<file path="config.mk">
export PLATFORM = asap7
export DESIGN_NAME = stage_update_ctrl
export DESIGN_NICKNAME = d
export VERILOG_FILES = /design/src/rtl/stage_update_ctrl.sv
export SDC_FILE = /design/constraint.sdc
export NUM_CORES = 1
export LEC_CHECK = 0
export BUFFER_PORTS_ARGS = -buffer_cell BUFx2_ASAP7_75t_R
export CORE_ASPECT_RATIO = 1.5
export CORE_MARGIN = 2.5
export CORE_UTILIZATION = 61
export CORNER = BC
export DETAILED_ROUTE_END_ITERATION = 16
export GPL_TIMING_DRIVEN = 0
export PLACE_DENSITY = 0.83
export REMOVE_ABC_BUFFERS = 1
export SYNTH_ARGS = -nofsm -noshare
export SYNTH_HDL_FRONTEND = slang
export SYNTH_SLANG_ARGS = --single-unit
</file>
<file path="constraint.sdc">
# times in ps, capacitances in fF
create_clock -name clk -period 700 [get_ports clk]
set_clock_uncertainty 10 [all_clocks]
set_input_delay 70 -clock clk [delete_from_list [all_inputs] [get_ports clk]]
set_output_delay 70 -clock clk [all_outputs]
set_load 3 [all_outputs]
</file>
<file path="src/rtl/stage_update_ctrl.sv">
// rtl/stage_update_ctrl.sv - stage-filtered update FIFO issuing port-B writes with bounded collision hold
module stage_update_ctrl #(
  parameter int STAGE_ID   = 0,
  parameter int DATA       = 72,
  parameter int ADDR       = 10,
  parameter int STAGE_BITS = 5,
  parameter int FIFO_DEPTH = 4,
  parameter int MAX_HOLD   = 15
) (
  input  logic                  clk,
  input  logic                  rst,
  input  logic                  upd_valid,
  output logic                  upd_ready,
  input  logic [STAGE_BITS-1:0] upd_stage,
  input  logic [ADDR-1:0]       upd_addr,
  input  logic [DATA-1:0]       upd_data,
  input  logic                  upd_last,
  input  logic                  lk_valid,
  input  logic [ADDR-1:0]       lk_addr,
  output logic                  b_wr,
  output logic [ADDR-1:0]       b_addr,
  output logic [DATA-1:0]       b_din,
  output logic                  busy,
  output logic                  batch_done,
  output logic [15:0]           wr_count
);

  localparam int PW = $clog2(FIFO_DEPTH);
  localparam int HW = $clog2(MAX_HOLD + 1);
  localparam logic [PW:0]           DEPTH_C  = (PW+1)'(FIFO_DEPTH);
  localparam logic [PW:0]           ONE_C    = (PW+1)'(1);
  localparam logic [HW-1:0]         HOLD_LIM = HW'(MAX_HOLD);
  localparam logic [STAGE_BITS-1:0] MY_STAGE = STAGE_BITS'(STAGE_ID);

  typedef enum logic [1:0] {IDLE = 2'd0, ISSUE = 2'd1, HOLD = 2'd2} state_t;

  state_t state, state_n;

  logic [ADDR-1:0]       fifo_addr [FIFO_DEPTH];
  logic [DATA-1:0]       fifo_data [FIFO_DEPTH];
  logic [FIFO_DEPTH-1:0] fifo_last;
  logic [PW-1:0]         wr_ptr, rd_ptr;
  logic [PW:0]           count;
  logic [HW-1:0]         hold_cnt, hold_n;
  logic                  push, pop, collision;

  assign upd_ready = !rst && (count != DEPTH_C);
  assign busy      = (count != '0) || b_wr;
  // Foreign-stage commands still complete the handshake; they just never reach the FIFO.
  assign push      = upd_valid && upd_ready && (upd_stage == MY_STAGE);
  assign collision = lk_valid && (lk_addr == fifo_addr[rd_ptr]);

  always_comb begin
    state_n = state;
    hold_n  = hold_cnt;
    pop     = 1'b0;
    case (state)
      IDLE: begin
        if (push || count != '0) state_n = ISSUE;
      end
      ISSUE: begin
        if (count == '0) begin
          state_n = push ? ISSUE : IDLE;
        end else if (collision) begin
          hold_n  = HW'(1);
          state_n = HOLD;
        end else begin
          pop = 1'b1;
        end
      end
      HOLD: begin
        if (collision && hold_cnt < HOLD_LIM) begin
          hold_n = hold_cnt + HW'(1);
        end else begin
          pop    = 1'b1;
          hold_n = '0;
        end
      end
      default: state_n = IDLE;
    endcase
    // A same-edge push keeps the pipeline in ISSUE so back-to-back writes continue.
    if (pop) state_n = (count != ONE_C || push) ? ISSUE : IDLE;
  end

  always_ff @(posedge clk) begin
    if (push) begin
      fifo_addr[wr_ptr] <= upd_addr;
      fifo_data[wr_ptr] <= upd_data;
      fifo_last[wr_ptr] <= upd_last;
    end
  end

  always_ff @(posedge clk) begin
    if (rst) begin
      state      <= IDLE;
      wr_ptr     <= '0;
      rd_ptr     <= '0;
      count      <= '0;
      hold_cnt   <= '0;
      b_wr       <= 1'b0;
      b_addr     <= '0;
      b_din      <= '0;
      batch_done <= 1'b0;
      wr_count   <= '0;
    end else begin
      state    <= state_n;
      hold_cnt <= hold_n;
      if (push) wr_ptr <= wr_ptr + PW'(1);
      case ({push, pop})
        2'b10:   count <= count + ONE_C;
        2'b01:   count <= count - ONE_C;
        default: count <= count;
      endcase
      if (pop) begin
        b_wr       <= 1'b1;
        b_addr     <= fifo_addr[rd_ptr];
        b_din      <= fifo_data[rd_ptr];
        batch_done <= fifo_last[rd_ptr];
        rd_ptr     <= rd_ptr + PW'(1);
        wr_count   <= wr_count + 16'd1;
      end else begin
        b_wr       <= 1'b0;
        batch_done <= 1'b0;
      end
    end
  end

endmodule

</file>
==> impl_results.md, run 1 <==
* Highest Clock Rate at 1850 MHz
* Power Density at 9740 nW/um^2
* Largest area contributor in the netlist: DFFHQNx1
* Largest family of logic cells by synthesized area: compound AO/OA/AOI/OAI gates
* Final #Nets at 2,479
* Relative slew margins at 0.104
* RD Place Congestion at 0.540
* Largest stage delay, worst path at 121 ps
* Terminus of the critical flop-to-flop path: b_addr[6]
* Area contributors post-synth: DFFHQNx1 (45%), AO21x1 (11%), NOR2x1 (10%)
* Slowest CP cell: DFFHQNx1
* Net Sw Power at 900 uW
* Vias in the first global route at 17,500
* Die X at 22.7 um
* CP Class: reg -> reg
* Clock power share at 0.213
* Detailed-route wire length at 5620 um
* DRT Pass-1 Iters at 4
* Routed wl M4 at 623 um
* Final hold vios at 0
* Placed Area at 303 sq um
* Reg clk slew, reported paths at 18 ps
* Tmin final at 540 ps
* Synth warn at 1
* Max_cap viols at 0
* Worst-Skew Late Latency at 72 ps
* Status: complete, no violations
* Yosys reg bits at 447
* Final slew viol count at 0
* Hold Path Depth at 2
* Most frequent CP cell: OR5x1
* Worst-path cell chain: INVx3, AO21x1, AO22x1, OR5x1, OR5x1, OA21x2, OA211x2, AOI211x1
* CTS H-Tree Depth at 1
* Pre-CTS WS at 167 ps
* Worst Tran Pin Value at 287 ps
* Cell count after synthesis at 2,275
* Setup TNS at 0 ps
* Most frequent cells in the layout: DFFHQNx1 (445), AO21x1 (348), NOR2x1 (340), INVx1 (277), BUFx2 (225)
* Req. time, crit path at 746 ps
* Largest net degree at the start of global routing at 87
* Finished Core Util at 0.676
* Clock root buffer: BUFx8
* ANT cells at 0
* Share of layout cells above drive strength 1 at 0.282
* Compound-gate portion of the synthesized area at 0.240
* Post-Syn Area at 287 sq um
* Rows at 97
* Leak at 209 nW
* Most common cell after layout, fill and taps aside: DFFHQNx1
* Clock tree sinks at 447
* First DRT Iteration DRCs at 352
* Simple-gate area share of the yosys netlist at 0.213
* CTS Buffer Depth at 3
* WHS at 3.85 ps
* CTS tree: done
* Hold WC Path Type: in -> reg
* DRC Markers at 0
* Seq/Total Area, Yosys at 0.454
* Port Buffer Count at 203
* Final worst path period share at 0.771
* Peak VDD IR at 3.23 mV
* RSZ-0062 raised after global routing: false
* Wire per inst at 2.17 um
* Final Non-Filler Cells at 2,585
* Seq pwr share at 0.428
* Hold Crit Start: upd_addr[9]
* Core area at 462 sq um
* IO Pins at 204
* Mean Syn Cell Area at 0.126 sq um
* Top-area cell type share of the netlist area at 0.454
* Critical path endpoint category: flop
* Setup WS post-layout at 160 ps
* R2r setup slk at 160 ps
* Distinct cells, synth at 36
* Adder-Cell Fraction of Synth Area at 0
* Final ANT Viol Nets at 0
* Initial core utilization at 0.621
* Logic pwr share at 0.359
* Final Power at 3.05 mW
* Crit-path max FO at 86
* Worst reg-to-reg path cell count at 8
* Cell-internal power at 2.15 mW
* Wire length on M2 at 2080 um
* Critical Path AT at 586 ps
* Xor/xnor share of the synthesized area at 0.00782
* DIE AREA at 717 sq um
* Global-route wire length before repair at 8730 um
* Crit start category: flop
* Overflow after GRT at 0
* Total GRT Usage at 0.0907
* Vias at 18,700
* Setup violators final at 0
* Placed cells at 2,531
* Die height at 31.6 um
* M3 wire len at 2730 um
* Vias per cell at 7.25
* Endpoint, Worst Hold: fifo_addr[0][9]
* Total CTS buffers at 21
* Post-route cell area at 313 sq um
* Sw frac at 0.296
* Post-CTS setup buffer count at 0
* Area Overhead vs Synth at 8.89%
* Detailed placement HPWL at 3720 um
-- power by group through the flow --
stage / registers (mW) / logic [mW] / clock network [mW]
CTS: 1.31 / 1.09 / 0.655
global placement: 1.37 / 1.11 / 0
floorplan: 1.35 / 0.866 / 0
global route: 1.31 / 1.14 / 0.678
finish: 1.30 / 1.09 / 0.650
detailed placement: 1.34 / 1.09 / 0
-- critical path, delay by kind of cell, from the launching register on --
kind | cells | cell delay (ps)
AOI/OAI and AO/OA | 5 | 259
buffers and inverters | 1 | 37
DFF | 1 | 121
and+or+nand+nor | 2 | 85
-- kinds of logic after synthesis --
logic type | after synthesis
AND/OR/NAND/NOR | 690
AO/OA/AOI/OAI | 679
flip-flops | 447
XOR/XNOR | 14
buffers and inverters | 445
-- Yosys cell counts, drive strengths merged --
master	number
OAI21	11
AOI22	2
OR5	4
OAI22	1
XNOR2	9
OA21	81
NAND3	1
OA22	1
OR2	13
BUF	165
AOI221	1
AOI21	9
NOR3	4
AO21	348
INV	280
AND4	8
OR3	59
AND2	59
DFFHQN	447
AO211	1
AO22	1
OA211	213
AOI211	6
NAND2	175
OA31	1
AND3	16
AND5	3
AO32	1
XOR2	5
OR4	8
OA221	2
NOR2	340
-- how the worst max path moves through the flow --
stage,start,end,cells past startpoint
final,flop,b_addr[6],8
after floorplan,rd_ptr[1],b_din[34],3
after global placement,rd_ptr[1],b_din[40],3
after detailed placement,flop,b_addr[6],8
after global routing,flop,b_addr[6],8
after CTS,flop,b_addr[6],8
-- layer usage --
metal	GRT usage	part of all wire
M2	0.197	0.37
M3	0.189	0.49
M4	0.0327	0.11
M5	0.0218	0.033
M6	0	0
M7	0	0
-- state kept, by name, summed over array words and instances, names as in the netlist, named ones only --
signal	flops
b_addr	10
wr_ptr	2
fifo_last	4
count	3
wr_count	16
batch_done	1
hold_cnt	4
rd_ptr	2
state	2
fifo_addr	40
fifo_data	288
b_wr	1
b_din	72
-- layout make-up --
class                      instances  area, sq um
tap                              194         5.66
sequential                       447          130
clock buffer                      32         8.12
multi-input combinational       1383          133
timing repair buffer             244         23.2
fill                            2311          150
inverter                         280         12.3
clock inverter                     5        0.423
-- what timing repair did --
action	CTS	global route
gates resized for setup	0	0
endpoints found under the setup margin	0	0
hold buffers	5	12
endpoints found under the hold margin	9	21
Power figures use the tool's default switching activity.
==> inputs of run 2 (changes only) <==
- ABC_AREA: default -> 1
- CORE_UTILIZATION: 61 -> 54
- PLACE_DENSITY: 0.83 -> 0.78
- clock period: 700 -> 460 ps (I/O delays scaled with it)
==> impl_results.md, run 2 <==
* Crit start category: flop
* Hold WC Path Type: in -> reg
* Initial core utilization at 0.550
* Top reg by flops: fifo_data
* Largest area contributor in the netlist: DFFHQNx1
* # fillers at 2,781
* Most common cell after layout, fill and taps aside: AO21x1
* Placed Area at 322 sq um
* Most frequent cells in the layout: AO21x1 (454), BUFx2 (446), DFFHQNx1 (443), NAND2x1 (356), NOR2x1 (340)
* IO Pins at 204
* Power Density at 13,500 nW/um^2
* Die X at 24.4 um
* Req. time, crit path at 505 ps
* Area contributors post-synth: DFFHQNx1 (43%), AO21x1 (13%), NAND2x1 (10%)
* First DRT Iteration DRCs at 308
* Net Sw Power at 1.54 mW
* Die height at 34.1 um
* Crit-path max FO at 36
* Core area at 553 sq um
* Yosys reg bits at 447
* DRC Markers at 0
* DRT Pass-1 Iters at 4
* Highest Clock Rate at 2280 MHz
* Post-synth top cells: AO21x1 (454), DFFHQNx1 (447), NAND2x1 (356)
* Mean Syn Cell Area at 0.123 sq um
* Vias per cell at 6.92
* Final ANT Viol Nets at 0
* RD Place Congestion at 0.544
* Slowest CP cell: DFFHQNx3
* Largest register FFs at 288
* Rows at 106
* Reg clk slew, reported paths at 19 ps
* Final worst path period share at 0.955
* Relative slew margins at 0.0996
* Worst-Skew Late Latency at 74 ps
* Setup WS post-layout at 20.6 ps
* Final Power at 4.73 mW
* Max_cap viols at 0
* Global-route wire length before repair at 10,100 um
* Critical Path AT at 485 ps
* Final hold vios at 0
* Share of layout cells above drive strength 1 at 0.286
* Top flop regs: fifo_data: 288 flops, b_din: 72 flops, fifo_addr: 40 flops
* Worst Tran Pin Value at 288 ps
* Final #Nets at 2,919
* Top-count cell post-synth: AO21x1
* Clock tree sinks at 447
* Setup TNS at 0 ps
* Peak VDD IR at 4.67 mV
* Clock root buffer: BUFx8
* Seq pwr share at 0.394
* ANT cells at 0
* Post-route cell area at 350 sq um
* Vias in the first global route at 20,400
* Worst-path cell chain: INVx4, OAI21x1, INVx1, NAND2x1, AOI21x1, NOR2x1, NAND2x1, NOR2x1, NAND3x2, AND2x2, NOR2x2, BUFx16f, BUFx16f, AO21x1, AOI21x1
* Top-area cell type share of the netlist area at 0.428
* Clock power share at 0.238
* Finished Core Util at 0.633
* Wire per inst at 2.09 um
* Sw frac at 0.325
* Cell count after synthesis at 2,477
* CTS H-Tree Depth at 1
* RSZ-0062 raised after global routing: false
* Total GRT Usage at 0.0908
* Status: complete, no violations
* Post-synth ARST share at 0
* Seq/Total Area, Yosys at 0.428
* Distinct cells, synth at 29
* Leak at 241 nW
* Detailed-route wire length at 6380 um
* Tmin final at 439 ps
* Port Buffer Count at 203
* Main synth FF type: DFFHQNx1
* Largest net degree at the start of global routing at 54
* CP Class: reg -> reg
* DIE AREA at 831 sq um
* Largest stage delay, worst path at 85 ps
* Vias at 21,100
* Logic pwr share at 0.368
* Final slew viol count at 0
* Critical path endpoint category: flop
* Overflow after GRT at 0
* Pre-CTS WS at -66.5 ps
* CTS Buffer Depth at 3
* Detailed placement HPWL at 4180 um
* CTS tree: done
* Cell-internal power at 3.19 mW
* Total CTS buffers at 22
* Setup violators final at 0
* Area Overhead vs Synth at 15.1%
* Synth warn at 1
* Post-Syn Area at 304 sq um
run 2: critical path, delay by kind of cell (launching register included):
family,cells,cell delay [ps]
simple gates,7,117
flops,1,85
compound gates,4,67
buf+inv,4,111
run 2: worst paths after layout:
| kind | startpoint | endpoint | slack (ps) | cells after the start |
|---|---|---|---|---|
| setup / recovery | flop | b_din[55] | 21 | 15 |
| hold / removal | upd_data[42] | fifo_data[2][42] | 2 | 4 |
| setup reg to reg | flop | b_din[55] | 21 | 15 |
| hold reg to reg | wr_count[3] | wr_count[3] | 26 | 1 |
run 2: cells by family after synthesis:
family / Yosys count / synth area share
compound gates: 826 / 0.262
xor+xnor: 5 / 0.00268
buf+inv: 445 / 0.0852
flops: 447 / 0.428
simple gates: 754 / 0.222
run 2: area by class of cell:
type | count | area [sq um] | area share
clock buffers | 36 | 9.87 | 0.0282
repair buffers | 478 | 42.8 | 0.122
well taps | 212 | 6.18 | 0.0176
multi-input cells | 1586 | 148 | 0.423
clock inverters | 4 | 0.335 | 0.000957
inverters | 282 | 12.5 | 0.0355
flip-flops and latches | 447 | 130 | 0.372
run 2: power groups by stage:
stage / Sequential, mW / Combinational (mW) / Clock [mW]
6_report: 1.86 / 1.74 / 1.12
5_1_grt: 1.87 / 1.82 / 1.17
4_1_cts: 1.87 / 1.74 / 1.13
3_5_place_dp: 1.92 / 1.68 / 0
3_3_place_gp: 2.00 / 1.74 / 0
2_1_floorplan: 1.97 / 1.38 / 0
run 2: timing repair:
item,CTS,global route
hold buffers,228,12
setup buffers,0,2
cloned,1,0
endpoints found under the setup margin,98,20
pin swaps,1,0
resized for setup,3,2
hold endpoints to repair,324,20
run 2: per-stage QoR:
step	hold slack [ps]	instances
3_5_place_dp	26.3	2762
6_report	1.64	3045
3_3_place_gp	25.8	2729
4_1_cts	0.0525	3031
5_1_grt	0.159	3045
2_1_floorplan	25.1	2314
run 2: metal layers:
metal  wire length [um]  track usage
M6                    0            0
M4                  655       0.0257
M2                 2310        0.195
M3                 3210        0.198
M5                  196       0.0186
M7                    0            0
==> inputs of run 3 (changes only) <==
- SETUP_SLACK_MARGIN: default -> 40.0
- clock period: 460 -> 395 ps (I/O delays scaled with it)
==> impl_results.md, run 3 (synthesis results as in run 2) <==
* Net Sw Power at 1.84 mW
* Highest Clock Rate at 2800 MHz
* Wire per inst at 2.10 um
* Status: complete, but fails checks
* CTS Buffer Depth at 3
* Crit Reg-Reg Startpoint: count[1]
* Detailed-route wire length at 6610 um
* Crit start category: input pin
* Final ANT Viol Nets at 0
* Hold WC Path Type: in -> reg
* Hold Crit Start: rst
* Terminus of the critical flop-to-flop path: fifo_data[2][50]
* Share of layout cells above drive strength 1 at 0.314
* Peak VDD IR at 5.70 mV
* Final hold vios at 2
* ANT cells at 0
* RD Place Congestion at 0.544
* Total GRT Usage at 0.0937
* Area Overhead vs Synth at 18.3%
* M4 Use GR at 0.0251
* DRT Pass-1 Iters at 5
* Max_cap viols at 0
* Final Non-Filler Cells at 3,149
* First DRT Iteration DRCs at 283
* Logic pwr share at 0.382
* Placed Area at 322 sq um
* Cell-internal power at 3.78 mW
* Req. time, crit path at 445 ps
* Endpoint, Worst Hold: b_din[58]
* Most frequent cells in the layout: BUFx2 (522), AO21x1 (454), DFFHQNx1 (443), NAND2x1 (355), NOR2x1 (333)
* Core area at 553 sq um
* DRC Markers at 0
* CTS H-Tree Depth at 1
* Violated checks: hold timing
* Sw frac at 0.327
* M2 GRT Util at 0.200
* Global-route wire length before repair at 10,400 um
* CTS tree: done
* Vias in the first global route at 21,000
* Final slew viol count at 0
* Critical Path AT at 407 ps
* Reg clk slew, reported paths at 16 ps
* Final worst path period share at 0.904
* RSZ-0062 raised after global routing: true
* Crit-path max FO at 53
* Rows at 106
* Vias at 21,700
* Detailed placement HPWL at 4180 um
* Port Buffer Count at 203
* Die height at 34.1 um
* Seq pwr share at 0.385
* Die X at 24.4 um
* Top reg by flops: fifo_data
* Leak at 251 nW
* Total CTS buffers at 22
* DIE AREA at 831 sq um
* Relative slew margins at 0.191
* Worst Tran Pin Value at 259 ps
* Clock power share at 0.233
* Overflow after GRT at 0
* Tmin final at 357 ps
* Placed cells at 2,762
* Clock tree sinks at 447
* Setup violators final at 0
* Worst-Skew Late Latency at 75 ps
* Worst reg-to-reg path cell count at 9
* Most common cell after layout, fill and taps aside: BUFx2
* Hold Path Depth at 2
* WHS at -3.41 ps
* Initial core utilization at 0.550
* Clock root buffer: BUFx8
* Critical path endpoint category: flop
* Final #Nets at 3,023
* Top flop regs: fifo_data: 288 flops, b_din: 72 flops, fifo_addr: 40 flops
* Largest net degree at the start of global routing at 54
* Vias per cell at 6.88
* Post-route cell area at 360 sq um
* GR Util M3 at 0.206
* IO Pins at 204
* CP Class: in -> reg
* Largest register FFs at 288
* GRT busiest layer: M3
* Power Density at 15,600 nW/um^2
* R2r setup slk at 40 ps
==> run 3: timing repair <==
action                                  in CTS  in global routing
hold buffers                               317                  0
setup buffers                               11                 14
pin swaps                                    7                 10
gates resized for setup                     22                 14
endpoints found under the hold margin      332                  0
gates cloned                                 4                  1
endpoints found under the setup margin     122                 81
==> run 3: how the worst max path moves through the flow <==
stage	startpoint	endpoint	slack [ps]	cells after the start
global placement	rd_ptr[1]	b_din[11]	-1013	5
finish	rst	fifo_data[2][50]	38	9
floorplan	rd_ptr[1]	b_din[0]	-613	5
global route	flop	b_din[32]	34	16
CTS	flop	b_din[13]	40	14
detailed placement	flop	wr_count[2]	-131	14
==> run 3: power by group through the flow <==
stage | Clock, mW | Sequential [mW] | Combinational, mW
global route | 1.36 | 2.17 | 2.25
finish | 1.31 | 2.16 | 2.15
floorplan | 0 | 2.29 | 1.61
global placement | 0 | 2.33 | 2.00
CTS | 1.32 | 2.17 | 2.10
detailed placement | 0 | 2.24 | 1.95
==> run 3: layer usage <==
layer,vias to the layer above,routed length [um]
M1,8764,-
M2,11700,2340
M3,1075,3350
M4,160,700
M5,0,210
M6,0,0
M7,-,0
==> run 3: worst max-delay path, cell delays in order <==
cell and delay [ps]:
BUFx3 37, AO21x1 49, OR4x2 73, BUFx16f 36, BUFx16f 26, BUFx12f 24, NAND2x1 12, OA21x2 16
BUFx2 12
==> run 3: area by class of cell <==
class,count,area (sq um)
Timing Repair Buffer,579,51.2
Clock buffer,36,9.87
Tap cell,212,6.18
Clock inverter,4,0.335
Inverter,282,12.8
Sequential cell,447,130
Multi-Input combinational cell,1589,149
Fill cell,2742,193
==> run 3: per-stage QoR <==
stage	worst slack, ps	hold WS, ps	power, mW	TNS (ps)	utilization
global placement	-1013	25.8	4.33	-157151	0.563
floorplan	-613	24.2	3.90	-66957	-
detailed placement	-131	26.3	4.19	-11668	0.583
global route	34.1	-1.94	5.78	0	0.651
CTS	40.5	2.85	5.59	0	0.647
finish	38.0	-3.41	5.62	0	0.651
